--- config.mk ---
export PLATFORM = asap7
export DESIGN_NAME = id_stage
export DESIGN_NICKNAME = d
export VERILOG_FILES = /design/src/rtl/id_pkg.sv /design/src/rtl/id_imm_gen.sv /design/src/rtl/id_stage.sv
export SDC_FILE = /design/constraint.sdc
export NUM_CORES = 1
export LEC_CHECK = 0
export ABC_CLOCK_PERIOD_IN_PS = 1490
export BUFFER_PORTS_ARGS = -buffer_cell BUFx2_ASAP7_75t_R
export CORE_MARGIN = 1.2
export CORE_UTILIZATION = 58
export CORNER = WC
export DETAILED_ROUTE_END_ITERATION = 16
export PLACE_DENSITY = 0.95
export SLEW_MARGIN = 20
export SYNTH_ARGS = -nofsm -noshare
export SYNTH_HDL_FRONTEND = slang
export SYNTH_SLANG_ARGS = --single-unit
--- constraint.sdc ---
# times in ps, capacitances in fF
create_clock -name clk -period 1490 [get_ports clk]
set_clock_uncertainty 10 [all_clocks]
set_input_delay 74.5 -clock clk [delete_from_list [all_inputs] [get_ports clk]]
set_output_delay 74.5 -clock clk [all_outputs]
set_load 1 [all_outputs]
--- src/rtl/id_pkg.sv ---
// Shared decode constants and the control bundle carried by the decode stage.
package id_pkg;

  // Major opcodes
  localparam logic [6:0] OPC_LOAD      = 7'b0000011;
  localparam logic [6:0] OPC_OP_IMM    = 7'b0010011;
  localparam logic [6:0] OPC_AUIPC     = 7'b0010111;
  localparam logic [6:0] OPC_OP_IMM_32 = 7'b0011011;
  localparam logic [6:0] OPC_STORE     = 7'b0100011;
  localparam logic [6:0] OPC_OP        = 7'b0110011;
  localparam logic [6:0] OPC_LUI       = 7'b0110111;
  localparam logic [6:0] OPC_OP_32     = 7'b0111011;
  localparam logic [6:0] OPC_BRANCH    = 7'b1100011;
  localparam logic [6:0] OPC_JALR      = 7'b1100111;
  localparam logic [6:0] OPC_JAL       = 7'b1101111;

  // ALU func3 values that need special operand handling
  localparam logic [2:0] F3_ADD = 3'b000;
  localparam logic [2:0] F3_SLL = 3'b001;
  localparam logic [2:0] F3_SR  = 3'b101;

  // Load func3
  localparam logic [2:0] F3_LB  = 3'b000;
  localparam logic [2:0] F3_LH  = 3'b001;
  localparam logic [2:0] F3_LW  = 3'b010;
  localparam logic [2:0] F3_LD  = 3'b011;
  localparam logic [2:0] F3_LBU = 3'b100;
  localparam logic [2:0] F3_LHU = 3'b101;
  localparam logic [2:0] F3_LWU = 3'b110;

  // Store func3
  localparam logic [2:0] F3_SB = 3'b000;
  localparam logic [2:0] F3_SH = 3'b001;
  localparam logic [2:0] F3_SW = 3'b010;
  localparam logic [2:0] F3_SD = 3'b011;

  // Branch func3
  localparam logic [2:0] F3_BEQ  = 3'b000;
  localparam logic [2:0] F3_BNE  = 3'b001;
  localparam logic [2:0] F3_BLT  = 3'b100;
  localparam logic [2:0] F3_BGE  = 3'b101;
  localparam logic [2:0] F3_BLTU = 3'b110;
  localparam logic [2:0] F3_BGEU = 3'b111;

  // func7 / func6 patterns
  localparam logic [6:0] F7_BASE = 7'b0000000;
  localparam logic [6:0] F7_ALT  = 7'b0100000;
  localparam logic [5:0] F6_BASE = 6'b000000;
  localparam logic [5:0] F6_ALT  = 6'b010000;

  typedef enum logic [2:0] {
    IMM_NONE,
    IMM_I,
    IMM_S,
    IMM_B,
    IMM_J,
    IMM_U
  } imm_type_e;

  typedef struct packed {
    logic mem_ren;
    logic mem_wen;
    logic reg_wen;
    logic word_op;
    logic illegal;
  } ctrl_t;

endpackage

--- src/rtl/id_imm_gen.sv ---
// Immediate generator: picks the immediate format from the opcode and
// sign-extends it to XLEN. Purely combinational.
module id_imm_gen
  import id_pkg::*;
#(
  parameter int XLEN = 64
) (
  input  logic [31:0]     inst,
  output logic [XLEN-1:0] imm,
  output imm_type_e       imm_type
);

  // Fill with the sign bit first, then overwrite the low bits with the field.
  always_comb begin
    imm      = '0;
    imm_type = IMM_NONE;
    case (inst[6:0])
      OPC_LOAD, OPC_OP_IMM, OPC_OP_IMM_32, OPC_JALR: begin
        imm_type  = IMM_I;
        imm       = {XLEN{inst[31]}};
        imm[11:0] = inst[31:20];
      end
      OPC_STORE: begin
        imm_type  = IMM_S;
        imm       = {XLEN{inst[31]}};
        imm[11:0] = {inst[31:25], inst[11:7]};
      end
      OPC_BRANCH: begin
        imm_type  = IMM_B;
        imm       = {XLEN{inst[31]}};
        imm[12:0] = {inst[31], inst[7], inst[30:25], inst[11:8], 1'b0};
      end
      OPC_JAL: begin
        imm_type  = IMM_J;
        imm       = {XLEN{inst[31]}};
        imm[20:0] = {inst[31], inst[19:12], inst[20], inst[30:21], 1'b0};
      end
      OPC_LUI, OPC_AUIPC: begin
        imm_type  = IMM_U;
        imm       = {XLEN{inst[31]}};
        imm[31:0] = {inst[31:12], 12'b0};
      end
      default: ;
    endcase
  end

endmodule

--- src/rtl/id_stage.sv ---
// Registered RV32/RV64 decode stage: decodes, reads the register file,
// detects load-use hazards against EX and holds the result in one output register.
//
// Handshake: a transfer happens on a rising edge where valid && ready are both 1.
// Upstream: accept = in_valid_i && in_ready_o; in_ready_o never depends on in_valid_i.
// Downstream: once out_valid_o is 1 the output register is frozen until out_ready_i is 1.
module id_stage
  import id_pkg::*;
#(
  parameter int XLEN = 64
) (
  input  logic            clk,
  input  logic            rst,
  input  logic            flush_i,
  input  logic            in_valid_i,
  output logic            in_ready_o,
  input  logic [31:0]     inst_i,
  input  logic [XLEN-1:0] inst_addr_i,
  output logic [4:0]      rs1_addr_o,
  output logic [4:0]      rs2_addr_o,
  input  logic [XLEN-1:0] rs1_data_i,
  input  logic [XLEN-1:0] rs2_data_i,
  input  logic            ex_load_vld_i,
  input  logic [4:0]      ex_load_rd_i,
  output logic            out_valid_o,
  input  logic            out_ready_i,
  output logic [31:0]     inst_o,
  output logic [XLEN-1:0] inst_addr_o,
  output logic [XLEN-1:0] op1_o,
  output logic [XLEN-1:0] op2_o,
  output logic [XLEN-1:0] rs2_store_o,
  output logic [XLEN-1:0] base_addr_o,
  output logic [XLEN-1:0] offset_addr_o,
  output logic [4:0]      rd_addr_o,
  output logic            reg_wen_o,
  output logic            mem_ren_o,
  output logic            mem_wen_o,
  output logic            word_op_o,
  output logic            illegal_o
);

  localparam int SHW  = $clog2(XLEN);
  localparam bit IS64 = (XLEN == 64);

  logic [6:0] opcode;
  logic [2:0] f3;
  logic [6:0] f7;
  logic [5:0] f6;

  assign opcode = inst_i[6:0];
  assign f3     = inst_i[14:12];
  assign f7     = inst_i[31:25];
  assign f6     = inst_i[31:26];

  logic [XLEN-1:0] imm;
  imm_type_e       imm_type;

  id_imm_gen #(.XLEN(XLEN)) u_imm_gen (
    .inst     (inst_i),
    .imm      (imm),
    .imm_type (imm_type)
  );

  // Decoded (combinational) view of the instruction at the input
  logic            use_rs1, use_rs2, rd_wr, ill;
  ctrl_t           dec_ctrl;
  logic [4:0]      dec_rd;
  logic [XLEN-1:0] dec_op1, dec_op2, dec_base, dec_offset, dec_store;

  // Opcode/func decode, operand selection and legality; illegal encodings clear everything else.
  always_comb begin
    use_rs1    = 1'b0;
    use_rs2    = 1'b0;
    rd_wr      = 1'b0;
    ill        = 1'b0;
    dec_ctrl   = '0;
    dec_rd     = '0;
    dec_op1    = '0;
    dec_op2    = (imm_type == IMM_NONE) ? rs2_data_i : imm;
    dec_base   = '0;
    dec_offset = '0;
    dec_store  = '0;
    case (opcode)
      OPC_OP_IMM: begin
        use_rs1 = 1'b1;
        rd_wr   = 1'b1;
        dec_op1 = rs1_data_i;
        if (f3 == F3_SLL || f3 == F3_SR) begin
          dec_op2          = '0;
          dec_op2[SHW-1:0] = inst_i[20 +: SHW];
          // bit 25 is shamt[5] on RV64 but must be zero on RV32
          ill = (!IS64 && inst_i[25]) ||
                !((f6 == F6_BASE) || (f3 == F3_SR && f6 == F6_ALT));
        end
      end
      OPC_OP: begin
        use_rs1 = 1'b1;
        use_rs2 = 1'b1;
        rd_wr   = 1'b1;
        dec_op1 = rs1_data_i;
        dec_op2 = rs2_data_i;
        if (f3 == F3_SLL || f3 == F3_SR) begin
          dec_op2          = '0;
          dec_op2[SHW-1:0] = rs2_data_i[SHW-1:0];
        end
        ill = !((f7 == F7_BASE) || (f7 == F7_ALT && (f3 == F3_ADD || f3 == F3_SR)));
      end
      OPC_OP_IMM_32: begin
        use_rs1          = 1'b1;
        rd_wr            = 1'b1;
        dec_ctrl.word_op = 1'b1;
        dec_op1          = rs1_data_i;
        if (f3 == F3_SLL || f3 == F3_SR) begin
          dec_op2      = '0;
          dec_op2[4:0] = inst_i[24:20];
        end
        case (f3)
          F3_ADD:  ill = 1'b0;
          F3_SLL:  ill = (f7 != F7_BASE);
          F3_SR:   ill = !(f7 == F7_BASE || f7 == F7_ALT);
          default: ill = 1'b1;
        endcase
        if (!IS64) ill = 1'b1;
      end
      OPC_OP_32: begin
        use_rs1          = 1'b1;
        use_rs2          = 1'b1;
        rd_wr            = 1'b1;
        dec_ctrl.word_op = 1'b1;
        dec_op1          = rs1_data_i;
        dec_op2          = rs2_data_i;
        if (f3 == F3_SLL || f3 == F3_SR) begin
          dec_op2      = '0;
          dec_op2[4:0] = rs2_data_i[4:0];
        end
        case (f3)
          F3_ADD, F3_SR: ill = !(f7 == F7_BASE || f7 == F7_ALT);
          F3_SLL:        ill = (f7 != F7_BASE);
          default:       ill = 1'b1;
        endcase
        if (!IS64) ill = 1'b1;
      end
      OPC_LOAD: begin
        use_rs1          = 1'b1;
        rd_wr            = 1'b1;
        dec_ctrl.mem_ren = 1'b1;
        dec_op1          = rs1_data_i;
        dec_op2          = imm;
        dec_base         = rs1_data_i;
        dec_offset       = imm;
        case (f3)
          F3_LB, F3_LH, F3_LW, F3_LBU, F3_LHU: ill = 1'b0;
          F3_LD, F3_LWU:                       ill = !IS64;
          default:                             ill = 1'b1;
        endcase
      end
      OPC_STORE: begin
        use_rs1          = 1'b1;
        use_rs2          = 1'b1;
        dec_ctrl.mem_wen = 1'b1;
        dec_op1          = rs1_data_i;
        dec_op2          = imm;
        dec_base         = rs1_data_i;
        dec_offset       = imm;
        dec_store        = rs2_data_i;
        case (f3)
          F3_SB, F3_SH, F3_SW: ill = 1'b0;
          F3_SD:               ill = !IS64;
          default:             ill = 1'b1;
        endcase
      end
      OPC_BRANCH: begin
        use_rs1    = 1'b1;
        use_rs2    = 1'b1;
        dec_op1    = rs1_data_i;
        dec_op2    = rs2_data_i;
        dec_base   = inst_addr_i;
        dec_offset = imm;
        case (f3)
          F3_BEQ, F3_BNE, F3_BLT, F3_BGE, F3_BLTU, F3_BGEU: ill = 1'b0;
          default:                                         ill = 1'b1;
        endcase
      end
      OPC_JAL: begin
        rd_wr      = 1'b1;
        dec_op1    = inst_addr_i;
        dec_op2    = imm;
        dec_base   = inst_addr_i;
        dec_offset = imm;
      end
      OPC_JALR: begin
        use_rs1    = 1'b1;
        rd_wr      = 1'b1;
        dec_op1    = rs1_data_i;
        dec_op2    = imm;
        dec_base   = rs1_data_i;
        dec_offset = imm;
        ill        = (f3 != 3'b000);
      end
      OPC_LUI: begin
        rd_wr   = 1'b1;
        dec_op1 = '0;
        dec_op2 = imm;
      end
      OPC_AUIPC: begin
        rd_wr   = 1'b1;
        dec_op1 = inst_addr_i;
        dec_op2 = imm;
      end
      default: ill = 1'b1;
    endcase

    if (ill) begin
      use_rs1    = 1'b0;
      use_rs2    = 1'b0;
      rd_wr      = 1'b0;
      dec_ctrl   = '0;
      dec_op1    = '0;
      dec_op2    = '0;
      dec_base   = '0;
      dec_offset = '0;
      dec_store  = '0;
    end
    dec_ctrl.illegal = ill;
    dec_rd           = rd_wr ? inst_i[11:7] : 5'd0;
    dec_ctrl.reg_wen = rd_wr && (dec_rd != 5'd0);
  end

  // Unused source fields read as x0 so they never match a pending load.
  assign rs1_addr_o = use_rs1 ? inst_i[19:15] : 5'd0;
  assign rs2_addr_o = use_rs2 ? inst_i[24:20] : 5'd0;

  logic hazard, accept;
  logic out_valid_q;

  assign hazard = ex_load_vld_i && (ex_load_rd_i != 5'd0) &&
                  ((ex_load_rd_i == rs1_addr_o) || (ex_load_rd_i == rs2_addr_o));
  assign in_ready_o = !hazard && (!out_valid_q || out_ready_i);
  assign accept     = in_valid_i && in_ready_o;

  ctrl_t ctrl_q;

  // Output register: reset > flush > accept > drain; data fields only change on accept.
  always_ff @(posedge clk) begin
    if (rst) begin
      out_valid_q   <= 1'b0;
      inst_o        <= '0;
      inst_addr_o   <= '0;
      op1_o         <= '0;
      op2_o         <= '0;
      rs2_store_o   <= '0;
      base_addr_o   <= '0;
      offset_addr_o <= '0;
      rd_addr_o     <= '0;
      ctrl_q        <= '0;
    end else if (flush_i) begin
      out_valid_q <= 1'b0;
    end else if (accept) begin
      out_valid_q   <= 1'b1;
      inst_o        <= inst_i;
      inst_addr_o   <= inst_addr_i;
      op1_o         <= dec_op1;
      op2_o         <= dec_op2;
      rs2_store_o   <= dec_store;
      base_addr_o   <= dec_base;
      offset_addr_o <= dec_offset;
      rd_addr_o     <= dec_rd;
      ctrl_q        <= dec_ctrl;
    end else if (out_ready_i) begin
      out_valid_q <= 1'b0;
    end
  end

  assign out_valid_o = out_valid_q;
  assign reg_wen_o   = ctrl_q.reg_wen;
  assign mem_ren_o   = ctrl_q.mem_ren;
  assign mem_wen_o   = ctrl_q.mem_wen;
  assign word_op_o   = ctrl_q.word_op;
  assign illegal_o   = ctrl_q.illegal;

endmodule
# == Word level (Yosys, flattened, before mapping) ==
# Index checks and enable logic that the tools add are counted.
# totals
output_inout_bits,438
inputBits,235
word_cells,122
reg_bits,427
# op_classes
mux,39
eq_ne,22
n_reduce_logical,46
n_bitwise,1
# op_table
operator,n
64-bit two-way mux,12
64-bit one-hot mux with 6 select lines,1
64-bit one-hot mux with 5 select lines,1
64-bit one-hot mux with 2 select lines,2
"7-bit by 6-bit equality test with 1-bit output, second input constant",5
"7-bit by 5-bit equality test with 1-bit output, second input constant",3
"7-bit equality test, second input constant",3
5-bit two-way mux,4
1-bit two-way mux,15
3-bit one-hot mux with 5 select lines,1
"3-bit equality test, second input constant",4
2-bit OR reduction,6
4-bit OR reduction,3
6-bit OR reduction,2
5-bit equality test,2
5-bit nonzero test,2
1-bit one-hot mux with 9 select lines,1
9-bit OR reduction,1
8-bit OR reduction,1
"7-bit by 2-bit equality test with 1-bit output, second input constant",1
1-bit logical AND,7
7-bit logical NOT,1
1-bit logical OR,7
7-bit nonzero test,1
other kinds (15),22

# == Longest topological paths before layout ==
# Gate-level depths: netlist (run 1).
# depth
word_depth,15
depth_mapped,16
mapped_depth_nobuf,9

# == Hierarchy ==
# From an unflattened synthesis (run 1), not the netlist that was laid out.
# unflattened
hier_cells,2930
hier_area_um2,344.759
# by_module_without_submodules
mod,seq_area_each_um2,instances,area_each_um2,cells_per_inst
id_stage,124.513,1,334.742,2828
id_imm_gen,0.000,1,10.016,102

# == Worst setup path after synthesis (run 1) ==
# Ideal clock, no wire load.
# synth_path
path_type,in2out
from,in inst_i[3]
to,out in_ready_o
required_time_ps,1405.5
arrival_ps,679.2
cell_stages,13
n_path_buf,5
path_slack_ps,726.3
cell_sequence,BUFx4f INVx1 AND5x1 OR3x1 OA21x2 AND3x2 XNOR2x2 OA33x2 BUFx6f BUFx6f BUFx2 BUFx2 OA21x2
# synth_via
elab_chain_len,10
word_cells_on_any_way,27
cone_classes,eq/ne: 13; mux: 7; reduce/logical: 7
# synth_lines
item,line_no,rtl
start: declaration,id_stage.sv:17,"input logic [31:0] inst_i,"
"7-bit equality test, or another cell as far along",id_stage.sv:83,case (opcode)
3-bit OR reduction (no source line) / 8-bit OR reduction (equally long branches),n/a,
1-bit one-hot mux with 9 select lines / 1-bit two-way mux (equally long branches),id_stage.sv:83,
1-bit two-way mux *,id_stage.sv:213,if (ill) begin
5-bit two-way mux *,id_stage.sv:230,assign rs1_addr_o = use_rs1 ? inst_i[19:15] : 5'd0;
net rs1_addr_o[4],id_stage.sv:19,"output logic [4:0] rs1_addr_o,"
5-bit equality test *,id_stage.sv:237,((ex_load_rd_i == rs1_addr_o) || (ex_load_rd_i == rs2_addr_o));
1-bit logical OR *,id_stage.sv:237,
1-bit logical AND *,id_stage.sv:236,assign hazard = ex_load_vld_i && (ex_load_rd_i != 5'd0) &&
1-bit logical NOT *,id_stage.sv:238,assign in_ready_o = !hazard && (!out_valid_q || out_ready_i);
1-bit logical AND *,id_stage.sv:238,
end: declaration,id_stage.sv:16,"output logic in_ready_o,"
# The timed path passes the listed nets; every way through them passes the cells marked *.

# == Worst setup path after layout (run 1) ==
# layout_path
from,in inst_i[6]
to,out in_ready_o
# layout_via
elab_chain_len,10
word_cells_on_any_way,27
cone_classes,eq/ne: 13; mux: 7; reduce/logical: 7
# layout_lines
item,line_no
"7-bit equality test, or another cell as far along",id_stage.sv:83
"3-bit OR reduction (no source line), or another cell as far along",n/a
1-bit one-hot mux with 9 select lines / 1-bit two-way mux (equally long branches),id_stage.sv:83
1-bit two-way mux,id_stage.sv:213
"5-bit two-way mux, on equally long branches","id_stage.sv:230, id_stage.sv:231"
5-bit equality test,id_stage.sv:237
1-bit logical OR *,id_stage.sv:237
1-bit logical AND *,id_stage.sv:236
1-bit logical NOT *,id_stage.sv:238
1-bit logical AND *,id_stage.sv:238
# Every way passes the cells marked *; elsewhere a longest branch is shown, timed or not.

==> run summary, run 1 <==
The number of remaining DRC errors is 0. The number of placed I/O pins came out at between 600 and 700. The post-synthesis sequential element count is around 380. The worst setup path is launched from an input port. TritonCTS created 23 clock buffers. Headroom to the max-slew limit came out at a little under a fifth.

The dominant cell type by count on the critical path is BUFx2. Using the TritonRoute via totals, the vias-per-cell ratio works out to 8.44. The slowest stage of the critical path is the BUFx5 cell. The worst register-to-register path begins at out_valid_o. The worst hold path terminates at inst_o[31]. TritonCTS built the clock tree. The multi-input logic area came out at about 150 um^2. Of all nets on the critical path, the largest fanout is 85. The fraction of power spent switching nets is 26.2%. The average wire per cell in the routed design came out at between 3 and 4 um. For this run, the slowest stage of the critical path takes 136 ps. The synthesized design spends more area on one cell type than any other, namely DFFHQNx1. The net switching power figure came out at 145 uW.

The mean instance size in the synthesized netlist is around 0.12 um^2. Setup repair after global routing left no endpoint under its margin. The number of instances resized during post-cts repair is 0.

The flip-flop and latch area came out at ~110 um^2. The transition time of the tightest slew-check pin came out at 262 ps. The number of hold buffers added after CTS was roughly 230. The total overflow reported by the global router is 0.

The total number of yosys warnings came out at 1. The distinct cell type count after synthesis is 37. Data on the critical path is required at its endpoint by around 1400 ps.

The number of iterations in the first detailed-routing pass is 6. The depth of the worst register-to-register path is 5. Across the run, the number of max-cap violations was 0.

The ratio of cells with drive above 1 in the final layout came out at about two fifths. The number of cells traversed by the worst hold path is 2. By area the synthesized netlist is led by DFFHQNx1, AO21x1, BUFx2. The synthesized net count is about 2800. The initialized floorplan defines 85 standard-cell rows. The max-slew violation total from the final report came to 0. The number of violations reported at the end of detailed-routing iteration 0 is around 800. The commonest cells after synthesis are INVx1, DFFHQNx1, BUFx2. The minimum period implied by the final worst setup slack is around 1100 ps.

The wire length after detailed routing is 10100 um. The count of inserted antenna diode cells is 0. The worst setup path is captured at an output port. The first-pass GRT wire length is 14600 um.

The area of the die is 650 um^2. The aggregate negative setup slack came out at 0 ps. The net count of the finished layout is about 3400. The number of setup violations in the final report is 0. The final route contains about 28000 vias. The via count of the first global-routing pass is around 25000.

The part of the total power dissipated in the clock network came out at between 30 and 40%. The clock-pin slew on the worst setup and hold paths came out at between 20 and 25 ps. Walking the worst path, the cells encountered are BUFx2 > BUFx2 > INVx1 > AND4x1 > OR3x1 > OR2x2 > AND3x1 > BUFx5 > AO21x1 > OA33x2 > BUFx5 > OA21x2 > BUFx2. The synthesized netlist occupies a cell area of between 300 and 400 um^2.

The post-CTS setup-driven buffer insertion count came out at 0. The path class of the tightest hold or removal check is input port to flop. The final estimated routing congestion in global placement is between 0.6 and 0.7.

Per report_power, the combinational group accounts for between 10% and 20% of the total. In this run the critical register-to-register path is captured at op2_o[49]. The total M4 wirelength after detailed routing is between 1500 and 2000 um.

The total internal power is just over 400 uW. The clock sink total is between 300 and 400. The static power due to leakage came out at between 4 and 5 uW. The buffer levels on the longest clock path came out at 3.

The wire length on M3 is just under 5000 um. The root buffer cell chosen for the clock tree is BUFx8. The proportion of synthesized flip-flops having asynchronous set or reset is 0%. Entering global routing, the biggest net connects 120 pins.

The area growth from synthesis to layout is 18.4%. The run finished with clean final reports. The fill cell total of the finished layout came out at just under 2000. The maximum VDD drop is 0.000860 V. CTS built an H-tree with a depth of 1. STA puts the critical path data arrival time at 983 ps.

The origin of the worst min-delay path is inst_i[31]. The relative contribution of sequential cells to total power is 46.8%. Detailed placement ended at an HPWL of 6570 um.

The overall track demand over capacity in global routing came out at 17.5%. The critical path is of the input port to output port type. The portion of synthesized cell area occupied by the leading cell type is between 30 and 40%. The count of input and output buffers is 672. In this run the remaining antenna-violating nets after routing total 0.

The M2 layer wirelength in the final routing is about 2700 um. The synthesized instance count is ~2600. The power density relative to cell area came out at ~1500 nW/um^2. The final cycle utilization of the critical path came out at 71.7%. The floorplan die width came out at between 20 and 30 um. The die boundary height came out at around 26 um. The highest achievable clock rate is between 0.9 and 1 GHz. The register area share after synthesis came out at 36.2%. In the post-synthesis netlist, the cell with the most instances is INVx1. The reg2reg setup slack is between 800 and 900 ps. The clock latency reported for the late side of the worst-skew pair is between 100 and 150 ps. In the synthesized netlist the dominant register cell turns out to be DFFHQNx1. The count of endpoints failing hold in the final timing report came out at 0. Once the floorplan was initialized, standard cells occupied roughly three fifths of the core. Once layout is complete, the utilization of the core stands at 69.2%.

The standard cell core area came out at around 530 um^2.
[worst max-delay path by stage]
| stage | end | slack, ps | startpoint | cells after the start |
|---|---|---|---|---|
| 3_3_place_gp | base_addr_o[17] | 381 | inst_i[31] | 13 |
| 4_1_cts | in_ready_o | 452 | inst_i[29] | 13 |
| 6_report | in_ready_o | 422 | inst_i[6] | 13 |
| 5_1_grt | in_ready_o | 406 | inst_i[6] | 13 |
| 3_5_place_dp | rs2_store_o[60] | 362 | inst_i[31] | 13 |
| 2_1_floorplan | in_ready_o | 726 | inst_i[3] | 13 |
[flip-flops by register name (all words and copies together), names as in the netlist]
name	cells
op1_o	64
inst_o	32
offset_addr_o	21
mem_wen_o	1
mem_ren_o	1
illegal_o	1
rs2_store_o	64
base_addr_o	64
rd_addr_o	5
inst_addr_o	64
out_valid_o	1
op2_o	64
word_op_o	1
reg_wen_o	1
[power groups by stage]
stage          registers (uW)  logic (uW)  clock network [uW]
2_1_floorplan             267        65.6                   0
5_1_grt                   260         107                 197
3_3_place_gp              267        89.9                   0
6_report                  260         104                 191
3_5_place_dp              268        91.4                   0
4_1_cts                   260         100                 190
[cells by family (layout without fill, tap and decap cells)]
logic type | Yosys count | in the layout | synth area share, %
AO/OA/AOI/OAI | 829 | 829 | 31.1
XOR/XNOR | 4 | 4 | 0.207
AND/OR/NAND/NOR | 579 | 579 | 17.1
buffers and inverters | 798 | 1394 | 15.5
flip-flops | 384 | 384 | 36.2
[critical path, delay by kind of cell]
family,cells,cell delay [ps]
AOI/OAI and AO/OA,3,231
and+or+nand+nor,4,261
buffers and inverters,6,366
[per-layer routing]
| metal | global-route usage, % | part of all wire (%) | up-vias |
|---|---|---|---|
| M1 | - | - | 9892 |
| M6 | 0 | 0.13 | 6 |
| M4 | 7.88 | 19 | 592 |
| M3 | 35.6 | 48 | 3512 |
| M7 | 0 | 0.089 | - |
| M5 | 6.46 | 6.4 | 20 |
| M2 | 35.6 | 27 | 14349 |
[metrics by stage]
stage / instance area, um^2 / total power (uW) / hold WS (ps) / setup WS [ps] / instances
after floorplan: 310 / 333 / 72.6 / 726 / 2594
after global placement: 337 / 357 / 75.1 / 381 / 3073
after detailed placement: 337 / 359 / 74.8 / 362 / 3075
after CTS: 364 / 550 / 0.0395 / 452 / 3346
after global routing: 366 / 564 / -0.154 / 406 / 3360
final: 366 / 556 / 5.56 / 422 / 3360
[cells in the final DEF, fill, tap and decap left out, types with 2 or more instances in the layout]
cell type and instances:
BUFx2 926, INVx1 401, DFFHQNx1 384, AO21x1 320, AND3x1 204, AO22x1 148
NOR2x1 145, OA211x2 104, AND4x1 99, AOI211x1 80, OA21x2 70, AOI22x1 65
AND2x2 64, BUFx16f 21, OR2x2 20, NAND2x1 17, OAI21x1 16, AND5x1 9
AO32x1 7, OA31x2 7, BUFx10 7, BUFx6f 7, OR3x1 6, BUFx3 6
BUFx5 6, OR5x1 5, AO222x2 5, OR4x1 4, BUFx8 4, XNOR2x2 3
BUFx24 3, BUFx12f 3, INVx2 2, NAND3x1 2, AOI21x1 2, NOR3x1 2
AO221x1 2, BUFx4f 2
[cell type report]
class                           instances  share of cell area, %
Clock buffer                           36                   2.53
Clock inverter                          4                  0.235
Inverter                              404                   4.84
Multi-Input combinational cell       1412                   40.9
Sequential cell                       384                   30.6
Tap cell                              170                   1.35
Timing Repair Buffer                  950                   19.6
Note: power is estimated with default switching activity, not from simulation.
==> inputs of run 2 (changes only) <==
--- a/config.mk
+++ b/config.mk
@@ -5,13 +5,14 @@
 export SDC_FILE = /design/constraint.sdc
 export NUM_CORES = 1
 export LEC_CHECK = 0
-export ABC_CLOCK_PERIOD_IN_PS = 1490
+export ABC_AREA = 1
+export ABC_CLOCK_PERIOD_IN_PS = 1110
 export BUFFER_PORTS_ARGS = -buffer_cell BUFx2_ASAP7_75t_R
 export CORE_MARGIN = 1.2
-export CORE_UTILIZATION = 58
+export CORE_UTILIZATION = 56
 export CORNER = WC
 export DETAILED_ROUTE_END_ITERATION = 16
-export PLACE_DENSITY = 0.95
+export PLACE_DENSITY = 0.92
 export SLEW_MARGIN = 20
 export SYNTH_ARGS = -nofsm -noshare
 export SYNTH_HDL_FRONTEND = slang
==> constraint.sdc (replaced) <==
# times in ps, capacitances in fF
create_clock -name clk -period 1110 [get_ports clk]
set_clock_uncertainty 10 [all_clocks]
set_input_delay 55.5 -clock clk [delete_from_list [all_inputs] [get_ports clk]]
set_output_delay 55.5 -clock clk [all_outputs]
set_load 1 [all_outputs]
==> run 2 against run 1 <==
- hold slack improved by 0.085 ps
- setup slack got worse by 230 ps
- sequential share of layout area fell by 6.1 points
==> run summary, run 2 <==
The top cell type by total area after synthesis is DFFHQNx1 (unchanged). The classification of the worst-slack hold path is input port to flop (unchanged). The number of iterations in the first detailed-routing pass came to 4 (was 6). The max-slew violation total from the final report came out at 0 (unchanged). The floorplan die width is 28.6 um (was 25.5 um). Top post-synthesis cells by count: INVx1, AOI21x1, NAND3x1 (was INVx1, DFFHQNx1, BUFx2). The portion of synthesized cell area occupied by the leading cell type came out at 29.1% (was 36.2%). The depth of the CTS H-tree was 1 (unchanged). The adder-cell share of the synthesized area was 0% (unchanged).

The most instantiated library cell after synthesis is INVx1 (unchanged). The first-pass GRT wire length came to 17500 um (was 14600 um). The wire length after detailed routing was 12000 um (was 10100 um).

The count of inserted antenna diode cells is 0 (unchanged). The combinational family with the most area after synthesis is compound AO/OA/AOI/OAI gates (unchanged). The overall track demand over capacity in global routing is 16.6% (was 17.5%). The max-cap check violation count came out at 0 (unchanged). The critical-path maximum fanout came out at 26 (was 85). The transition time of the tightest slew-check pin came out at 274 ps (was 262 ps). The synthesized instance count is 3045 (was 2594). The number of placement rows was 96 (was 85). The number of placed I/O pins came out at 673 (unchanged). The number of cells in the finished layout apart from fillers came out at 4085 (was 3360). The clock tree from TritonCTS is built (unchanged). The critical path class is input port to flop (was input port to output port). The area of the die was 818 um^2 (was 650 um^2).

The top cell family by delay on the critical path is simple AND/OR/NAND/NOR gates (was buffers and inverters). The number of instances resized during post-cts repair came to 0 (unchanged). The net switching power figure came to 218 uW (was 145 uW). The standard cell core area is 677 um^2 (was 529 um^2). The starting density of the core is 56.8% (was 58.5%). The launch instance of the worst register-to-register path is out_valid_o (unchanged). The number of placed instances with taps included is 3677 (was 3075). The distinct cell type count after synthesis was 31 (was 37). The number of setup violations in the final report is 0 (unchanged). The synthesized net count is 3280 (was 2829). The relative contribution of sequential cells to total power came out at 45.8% (was 46.8%). The kind of start point of the critical path was an input port (unchanged). The CTS root buffer is BUFx8 (unchanged). The final cycle utilization of the critical path came out at between 80% and 90%. The number of antenna-violating nets in the routed design came out at 0 (unchanged). The total overflow reported by the global router is 0 (unchanged).

The number of remaining DRC errors is 0 (unchanged). The average wire per cell in the routed design came out at 2.94 um (was 3.01 um). The post-synthesis sequential element count is 384 (unchanged). The part of the total power dissipated in combinational logic is 20.7% (was 18.8%). The parity-gate share of the synthesized area counting xor and xnor cells is 0.125% (was 0.207%). The overall via count from detail_route came to 33845 (was 28371). The type of destination of the critical path is a flop (was output port). For this run, the top clock speed supported by timing is ~1.1 GHz. The clock-pin slew on the worst setup and hold paths is 25 ps (was 24 ps). Highest-count cells in the layout ignoring fill and taps: BUFx2, INVx1, AOI21x1, NAND3x1, OAI21x1 (was BUFx2, INVx1, DFFHQNx1, AO21x1, AND3x1). The clock latency reported for the late side of the worst-skew pair came out at 135 ps (was 133 ps). The minimum period implied by the final worst setup slack came out at slightly above 900 ps. The static power due to leakage was 5.66 uW (was 4.89 uW). The die boundary height is 28.6 um (was 25.5 um). The area of the mapped netlist came out at 385 um^2 (was 310 um^2). The clock sink total is 384 (unchanged). The stage delay of the slowest cell on the critical path was 121 ps (was 136 ps). The total internal power came out at 501 uW (was 405 uW). The data required time at the worst endpoint was 1211 ps (was 1406 ps).

Run status: completed (unchanged). The final estimated routing congestion in global placement came out at 0.615 (was 0.628). The part of the total power dissipated in the clock network is 33.5% (was 34.4%).

The area added between synthesis and finish came to 18.9% (was 18.4%). The final net count came to 4065 (was 3410). The aggregate negative setup slack is 0 ps (unchanged).

The slowest cell on the critical path was BUFx2 (was BUFx5). The total number of yosys warnings came out at 1 (unchanged). The total CTS buffers is 23 (unchanged). The buffer levels on the longest clock path is 3 (unchanged). The ratio of cells with drive above 1 in the final layout came out at 34.5% (was 39.8%). The data arrival time of the critical path came out at 1022 ps (was 983 ps).

The origin of the worst min-delay path was rs2_data_i[48] (was inst_i[31]). The most common library cell in the layout ignoring fill and taps is BUFx2 (unchanged). The number of violations reported at the end of detailed-routing iteration 0 came to 1054 (was 803). The worst slew margin relative to its limit was 14.3% (was 18.0%). The count of endpoints failing hold in the final timing report came out at 0 (unchanged).

The count of input and output buffers was 672 (unchanged). RSZ-0062 raised after global routing: no (unchanged). The fraction of power spent switching nets came out at 30.1% (was 26.2%).

The maximum number of pins on one net before global-route repair is 112 (was 120). The via count normalized by instance count came out at 8.29 (was 8.44). The proportion of synthesized flip-flops having asynchronous set or reset was 0% (unchanged). The top flip-flop cell by instance count after synthesis is DFFHQNx1 (unchanged). Ranking of synthesized cells by area: DFFHQNx1, NAND3x1, AOI21x1 (was DFFHQNx1, AO21x1, BUFx2). The worst path buffer plus inverter count came out at 8 (was 6). The maximum VDD drop came out at 0.00115 V (was 0.000860 V). The startpoint of the worst setup timing path is inst_i[2] (was inst_i[6]). The mean instance size in the synthesized netlist is 0.126 um^2 (was 0.119 um^2). The power density relative to cell area is 1580 nW/um^2 (was 1520 nW/um^2).

The complex-gate fraction of the synthesized area came out at 33.2% (was 31.1%). Cell Chain, Critical Path: BUFx2 > BUFx2 > INVx2 > NOR2x1 > NAND2x1 > NOR2x1 > INVx2 > NAND2x1 > NOR3x2 > NOR2x1 > NAND3x1 > OAI21x1 > NAND2x1 > NOR2x1 > INVx1 > NOR2x1 > OAI21x1 > NAND3x2 > BUFx6f > BUFx2 > OAI21x1 > AOI21x1 > BUFx2 (was BUFx2 > BUFx2 > INVx1 > AND4x1 > OR3x1 > OR2x2 > AND3x1 > BUFx5 > AO21x1 > OA33x2 > BUFx5 > OA21x2 > BUFx2). The fill cell total of the finished layout is 2499 (was 1928). The post-synthesis simple-gate area fraction is 24.6% (was 17.1%). The via count of the first global-routing pass is 30133 (was 25268). The dominant cell type by count on the critical path was NOR2x1 (was BUFx2). The register area share after synthesis came out at 29.1% (was 36.2%).

The post-CTS setup-driven buffer insertion count is 0 (unchanged). The half-perimeter wire length of the detailed placement result is 7850 um (was 6570 um).
run 2: changes by cell type after synthesis, sizes merged, moves of 79 or more:
cell / change
AO21: -281
AOI211: -79
OAI21: +382
NOR2: -86
AOI21: +418
OA211: -104
NAND3: +400
AND4: -99
run 2: cells by family after synthesis:
family,count (synthesis)
buffers and inverters,837
DFF,384
and+or+nand+nor,719
xor gates and xnor gates,3
AOI/OAI and AO/OA,1102
run 2: cell type report:
type	count	area [um^2]	area share, %
well taps	241	7.03	1.54
inverters	478	21.1	4.62
clock inverters	4	0.787	0.172
clock buffers	35	8.38	1.83
flip-flops and latches	384	112	24.5
repair buffers	1119	85.2	18.6
multi-input cells	1824	223	48.7
run 2: power by group through the flow:
stage	registers, uW	logic (uW)	clock network (uW)
floorplan	342	101	0
global placement	342	126	0
detailed placement	343	127	0
CTS	332	144	240
global route	332	154	249
finish	332	150	242
run 2: timing repair:
action	4_1_cts	5_1_grt
hold buffers	358	2
endpoints found under the setup margin	0	0
hold endpoints to repair	254	2
run 2: worst min-delay path, stage by stage:
cell	delay [ps]
BUFx2	23
BUFx2	29
AND3x1	26
NAND3x1	25
AOI21x1	17
run 2: path summary, 6_finish.rpt:
path                          end  slack (ps)  cells after the start
setup / recovery  inst_addr_o[61]         189                     23
hold / removal    rs2_store_o[48]           6                      5
setup reg to reg  inst_addr_o[61]         526                      8
hold reg to reg   inst_addr_o[35]          83                      3
run 2: stage by stage:
stage	power (uW)	utilization, %	hold WS [ps]	cell area, um^2	setup slack [ps]
2_1_floorplan	443	-	62.7	385	372
3_3_place_gp	468	61.9	82.3	419	150
3_5_place_dp	469	61.9	82.9	419	132
4_1_cts	715	67.1	0.105	455	220
5_1_grt	735	67.5	0.0807	457	159
6_report	724	67.5	5.64	457	189
run 2: per-layer routing:
metal	vias up	wire, um	part of all wire [%]	track usage, %
M6	2	2	0.017	0
M3	3861	5740	48	33.3
M2	17568	3350	28	35.0
M7	-	4	0.033	0
M1	11782	-	-	-
M4	626	2190	18	7.22
M5	6	733	6.1	5.62
==> inputs of run 3 (changes only) <==
--- a/config.mk
+++ b/config.mk
@@ -6,7 +6,7 @@
 export NUM_CORES = 1
 export LEC_CHECK = 0
 export ABC_AREA = 1
-export ABC_CLOCK_PERIOD_IN_PS = 1110
+export ABC_CLOCK_PERIOD_IN_PS = 910
 export BUFFER_PORTS_ARGS = -buffer_cell BUFx2_ASAP7_75t_R
 export CORE_MARGIN = 1.2
 export CORE_UTILIZATION = 56
==> constraint.sdc (replaced) <==
# times in ps, capacitances in fF
create_clock -name clk -period 910 [get_ports clk]
set_clock_uncertainty 10 [all_clocks]
set_input_delay 45.5 -clock clk [delete_from_list [all_inputs] [get_ports clk]]
set_output_delay 45.5 -clock clk [all_outputs]
set_load 1 [all_outputs]
==> run 3 against run 2 <==
- sequential cell count is the same
- hold slack lost 2.0 ps
- combinational power grew 30%
- clock-buffer cell count is the same
- wire length grew 7.1%
- non-clock buffer count grew 168
- sequential share of layout area shrank 0.83 points
- register-to-register slack lost 110 ps
- critical path type unchanged
- critical endpoint unchanged
- largest cell class unchanged
- largest power group unchanged
- highest routed layer unchanged
==> run summary, run 3 (same netlist as run 2, synthesis figures left out) <==
The classification of the worst-slack hold path is input port to flop (unchanged). The area added between synthesis and finish is 23.0% (was 18.9%). Dividing the final minimum period by the clock period gives 92.1%. The area of all placed cells without fillers is 473 um^2 (was 457 um^2).

The max-cap check violation count was 0 (unchanged). The flip-flop and latch area is 112 um^2 (unchanged). The standard cell core area came out at 677 um^2 (unchanged). The total cell area at the placement stage was 421 um^2 (was 419 um^2). The depth of the CTS H-tree is 1 (unchanged).

The clock sink total came to 384 (unchanged). The aggregate negative setup slack is 0 ps (unchanged). The buffer levels on the longest clock path came to 3 (unchanged). The ratio of cells with drive above 1 in the final layout is 37.3% (was 34.5%).

The clock-pin slew on the worst setup and hold paths came out at 25 ps (about the same). The most common library cell in the layout ignoring fill and taps is BUFx2 (unchanged). The overall track demand over capacity in global routing came out at 17.7% (was 16.6%). The maximum number of pins on one net before global-route repair is 98 (was 112).

The maximum VDD drop was 0.00127 V (was 0.00115 V). The total overflow reported by the global router came out at 0 (unchanged). The worst path buffer plus inverter count came out at 7 (was 8). The critical path class is input port to flop (unchanged). The highest signal layer in the routed design is M7 (unchanged). The wire length after detailed routing came to 12900 um (was 12000 um). The wire length on M3 is 6130 um (was 5740 um). The via count of the first global-routing pass came out at 31858 (was 30133). The number of setup violations in the final report is 0 (unchanged). The kind of start point of the critical path is an input port (unchanged). Cell Chain, Critical Path: BUFx2 > BUFx2 > INVx2 > NAND2x2 > NOR2x2 > NAND3x1 > NAND2x1 > NOR3x2 > NOR2x1 > NAND3x1 > OAI21x1 > NAND2x1 > NOR2x1 > NAND3x1 > AOI21x1 > NOR3x2 > BUFx6f > BUFx6f > NAND3x1 > BUFx2 > AOI21x1 > BUFx2 (was BUFx2 > BUFx2 > INVx2 > NOR2x1 > NAND2x1 > NOR2x1 > INVx2 > NAND2x1 > NOR3x2 > NOR2x1 > NAND3x1 > OAI21x1 > NAND2x1 > NOR2x1 > INVx1 > NOR2x1 > OAI21x1 > NAND3x2 > BUFx6f > BUFx2 > OAI21x1 > AOI21x1 > BUFx2). The CTS root buffer is BUFx8 (unchanged). The total M4 wirelength after detailed routing came out at 2440 um (was 2190 um). The average wire per cell in the routed design came out at 3.03 um (was 2.94 um). The fill cell total of the finished layout is 2358 (was 2499).

The minimum period implied by the final worst setup slack is 839 ps. Highest-count cells in the layout ignoring fill and taps: BUFx2, INVx1, AOI21x1, NAND3x1, OAI21x1 (unchanged). The number of antenna-violating nets in the routed design came out at 0 (unchanged). The number of remaining DRC errors is 0 (unchanged). The floorplan die width came out at 28.6 um (unchanged).

The static power due to leakage was 5.95 uW (was 5.66 uW). The count of inserted antenna diode cells was 0 (unchanged). The number of violations reported at the end of detailed-routing iteration 0 came out at 808 (was 1054). The clock tree from TritonCTS is built (unchanged).

The first-pass GRT wire length was 18600 um (was 17500 um). The count of endpoints failing hold in the final timing report came out at 0 (unchanged). The via count normalized by instance count was 8.24 (was 8.29). The multi-input logic area came out at 223 um^2 (unchanged).

The number of iterations in the first detailed-routing pass came out at 5 (was 4). The number of placed I/O pins was 673 (unchanged). Run status: completed (unchanged). The highest achievable clock rate is 1.19 GHz.

The overall via count from detail_route came to 35060 (was 33845). RSZ-0062 raised after global routing: no (unchanged). The transition time of the tightest slew-check pin is 282 ps (was 274 ps).

The slowest cell on the critical path was BUFx6f (was BUFx2). The top cell family by delay on the critical path is simple AND/OR/NAND/NOR gates (unchanged). The half-perimeter wire length of the detailed placement result came out at 7800 um (was 7850 um). The stage delay of the slowest cell on the critical path is 76 ps (was 121 ps). The count of input and output buffers is 672 (unchanged). The number of placement rows came out at 96 (unchanged).

The max-slew violation total from the final report came out at 0 (unchanged). The type of destination of the critical path is a flop (unchanged). The data required time at the worst endpoint was 1011 ps (was 1211 ps).

The die boundary height came out at 28.6 um (unchanged). The M2 layer wirelength in the final routing came out at 3370 um (was 3350 um). The total CTS buffers came to 23 (unchanged). The final net count came out at 4233 (was 4065).

The clock latency reported for the late side of the worst-skew pair came to 135 ps (about the same). The final estimated routing congestion in global placement came out at 0.610 (was 0.615). The critical-path maximum fanout is 32 (was 26). The worst slew margin relative to its limit is 11.9% (was 14.3%).

The data arrival time of the critical path was 940 ps (was 1022 ps). The starting density of the core is 56.8% (unchanged). The power density relative to cell area came out at 1930 nW/um^2 (was 1580 nW/um^2). The area of the die came out at 818 um^2 (unchanged).
-- run 3: worst register-to-register path, stage delays in order (launching register included) --
cell      delay, ps
DFFHQNx1         86
NOR2x1           47
INVx1            45
NAND3x2          41
BUFx6f           44
BUFx3            99
OAI21x1          55
AOI21x1          32
-- run 3: cell type report --
class                           instances  share of cell area, %
Multi-Input combinational cell       1824                   47.1
Inverter                              478                   4.47
Timing Repair Buffer                 1287                   21.2
Clock buffer                           35                   1.90
Tap cell                              241                   1.48
Clock inverter                          6                  0.197
Sequential cell                       384                   23.7
-- run 3: per-layer routing --
layer / up-vias / GRT usage, %
M5: 12 / 7.12
M3: 4134 / 35.5
M6: 2 / 0.00745
M2: 17997 / 35.4
M1: 12120 / -
M7: - / 0.0746
M4: 795 / 8.51
-- run 3: what timing repair did --
| action | CTS | global route |
|---|---|---|
| setup buffers | 0 | 0 |
| endpoints found under the hold margin | 332 | 2 |
| hold buffers | 511 | 3 |
| endpoints found under the setup margin | 0 | 0 |
-- run 3: path summary, 6_finish.rpt --
path	from	end	slack (ps)	depth (start not counted)
max	inst_i[4]	inst_addr_o[61]	71	22
min	inst_addr_i[26]	inst_addr_o[26]	4	5
max reg2reg	out_valid_o	op2_o[16]	420	7
min reg2reg	op2_o[47]	op2_o[47]	82	3
-- run 3: through the flow --
| step | hold slack (ps) | utilization, % | total power (uW) | std cells | setup slack, ps |
|---|---|---|---|---|---|
| final | 3.65 | 69.9 | 914 | 4255 | 71.5 |
| after global routing | 1.33 | 69.9 | 926 | 4255 | 55.9 |
| after CTS | 0.0885 | 69.1 | 897 | 4236 | 110 |
| after detailed placement | 83.0 | 62.1 | 573 | 3684 | 32.4 |
| after global placement | 82.2 | 62.1 | 572 | 3684 | 44.4 |
| after floorplan | 52.7 | - | 539 | 3045 | 182 |
-- run 3: power by group --
| part | switching (uW) | total (uW) | internal [uW] |
|---|---|---|---|
| sequential | 1.86 | 404 | 401 |
| combinational | 123 | 195 | 67.3 |
| clock | 150 | 315 | 164 |
| total | 275 | 914 | 633 |
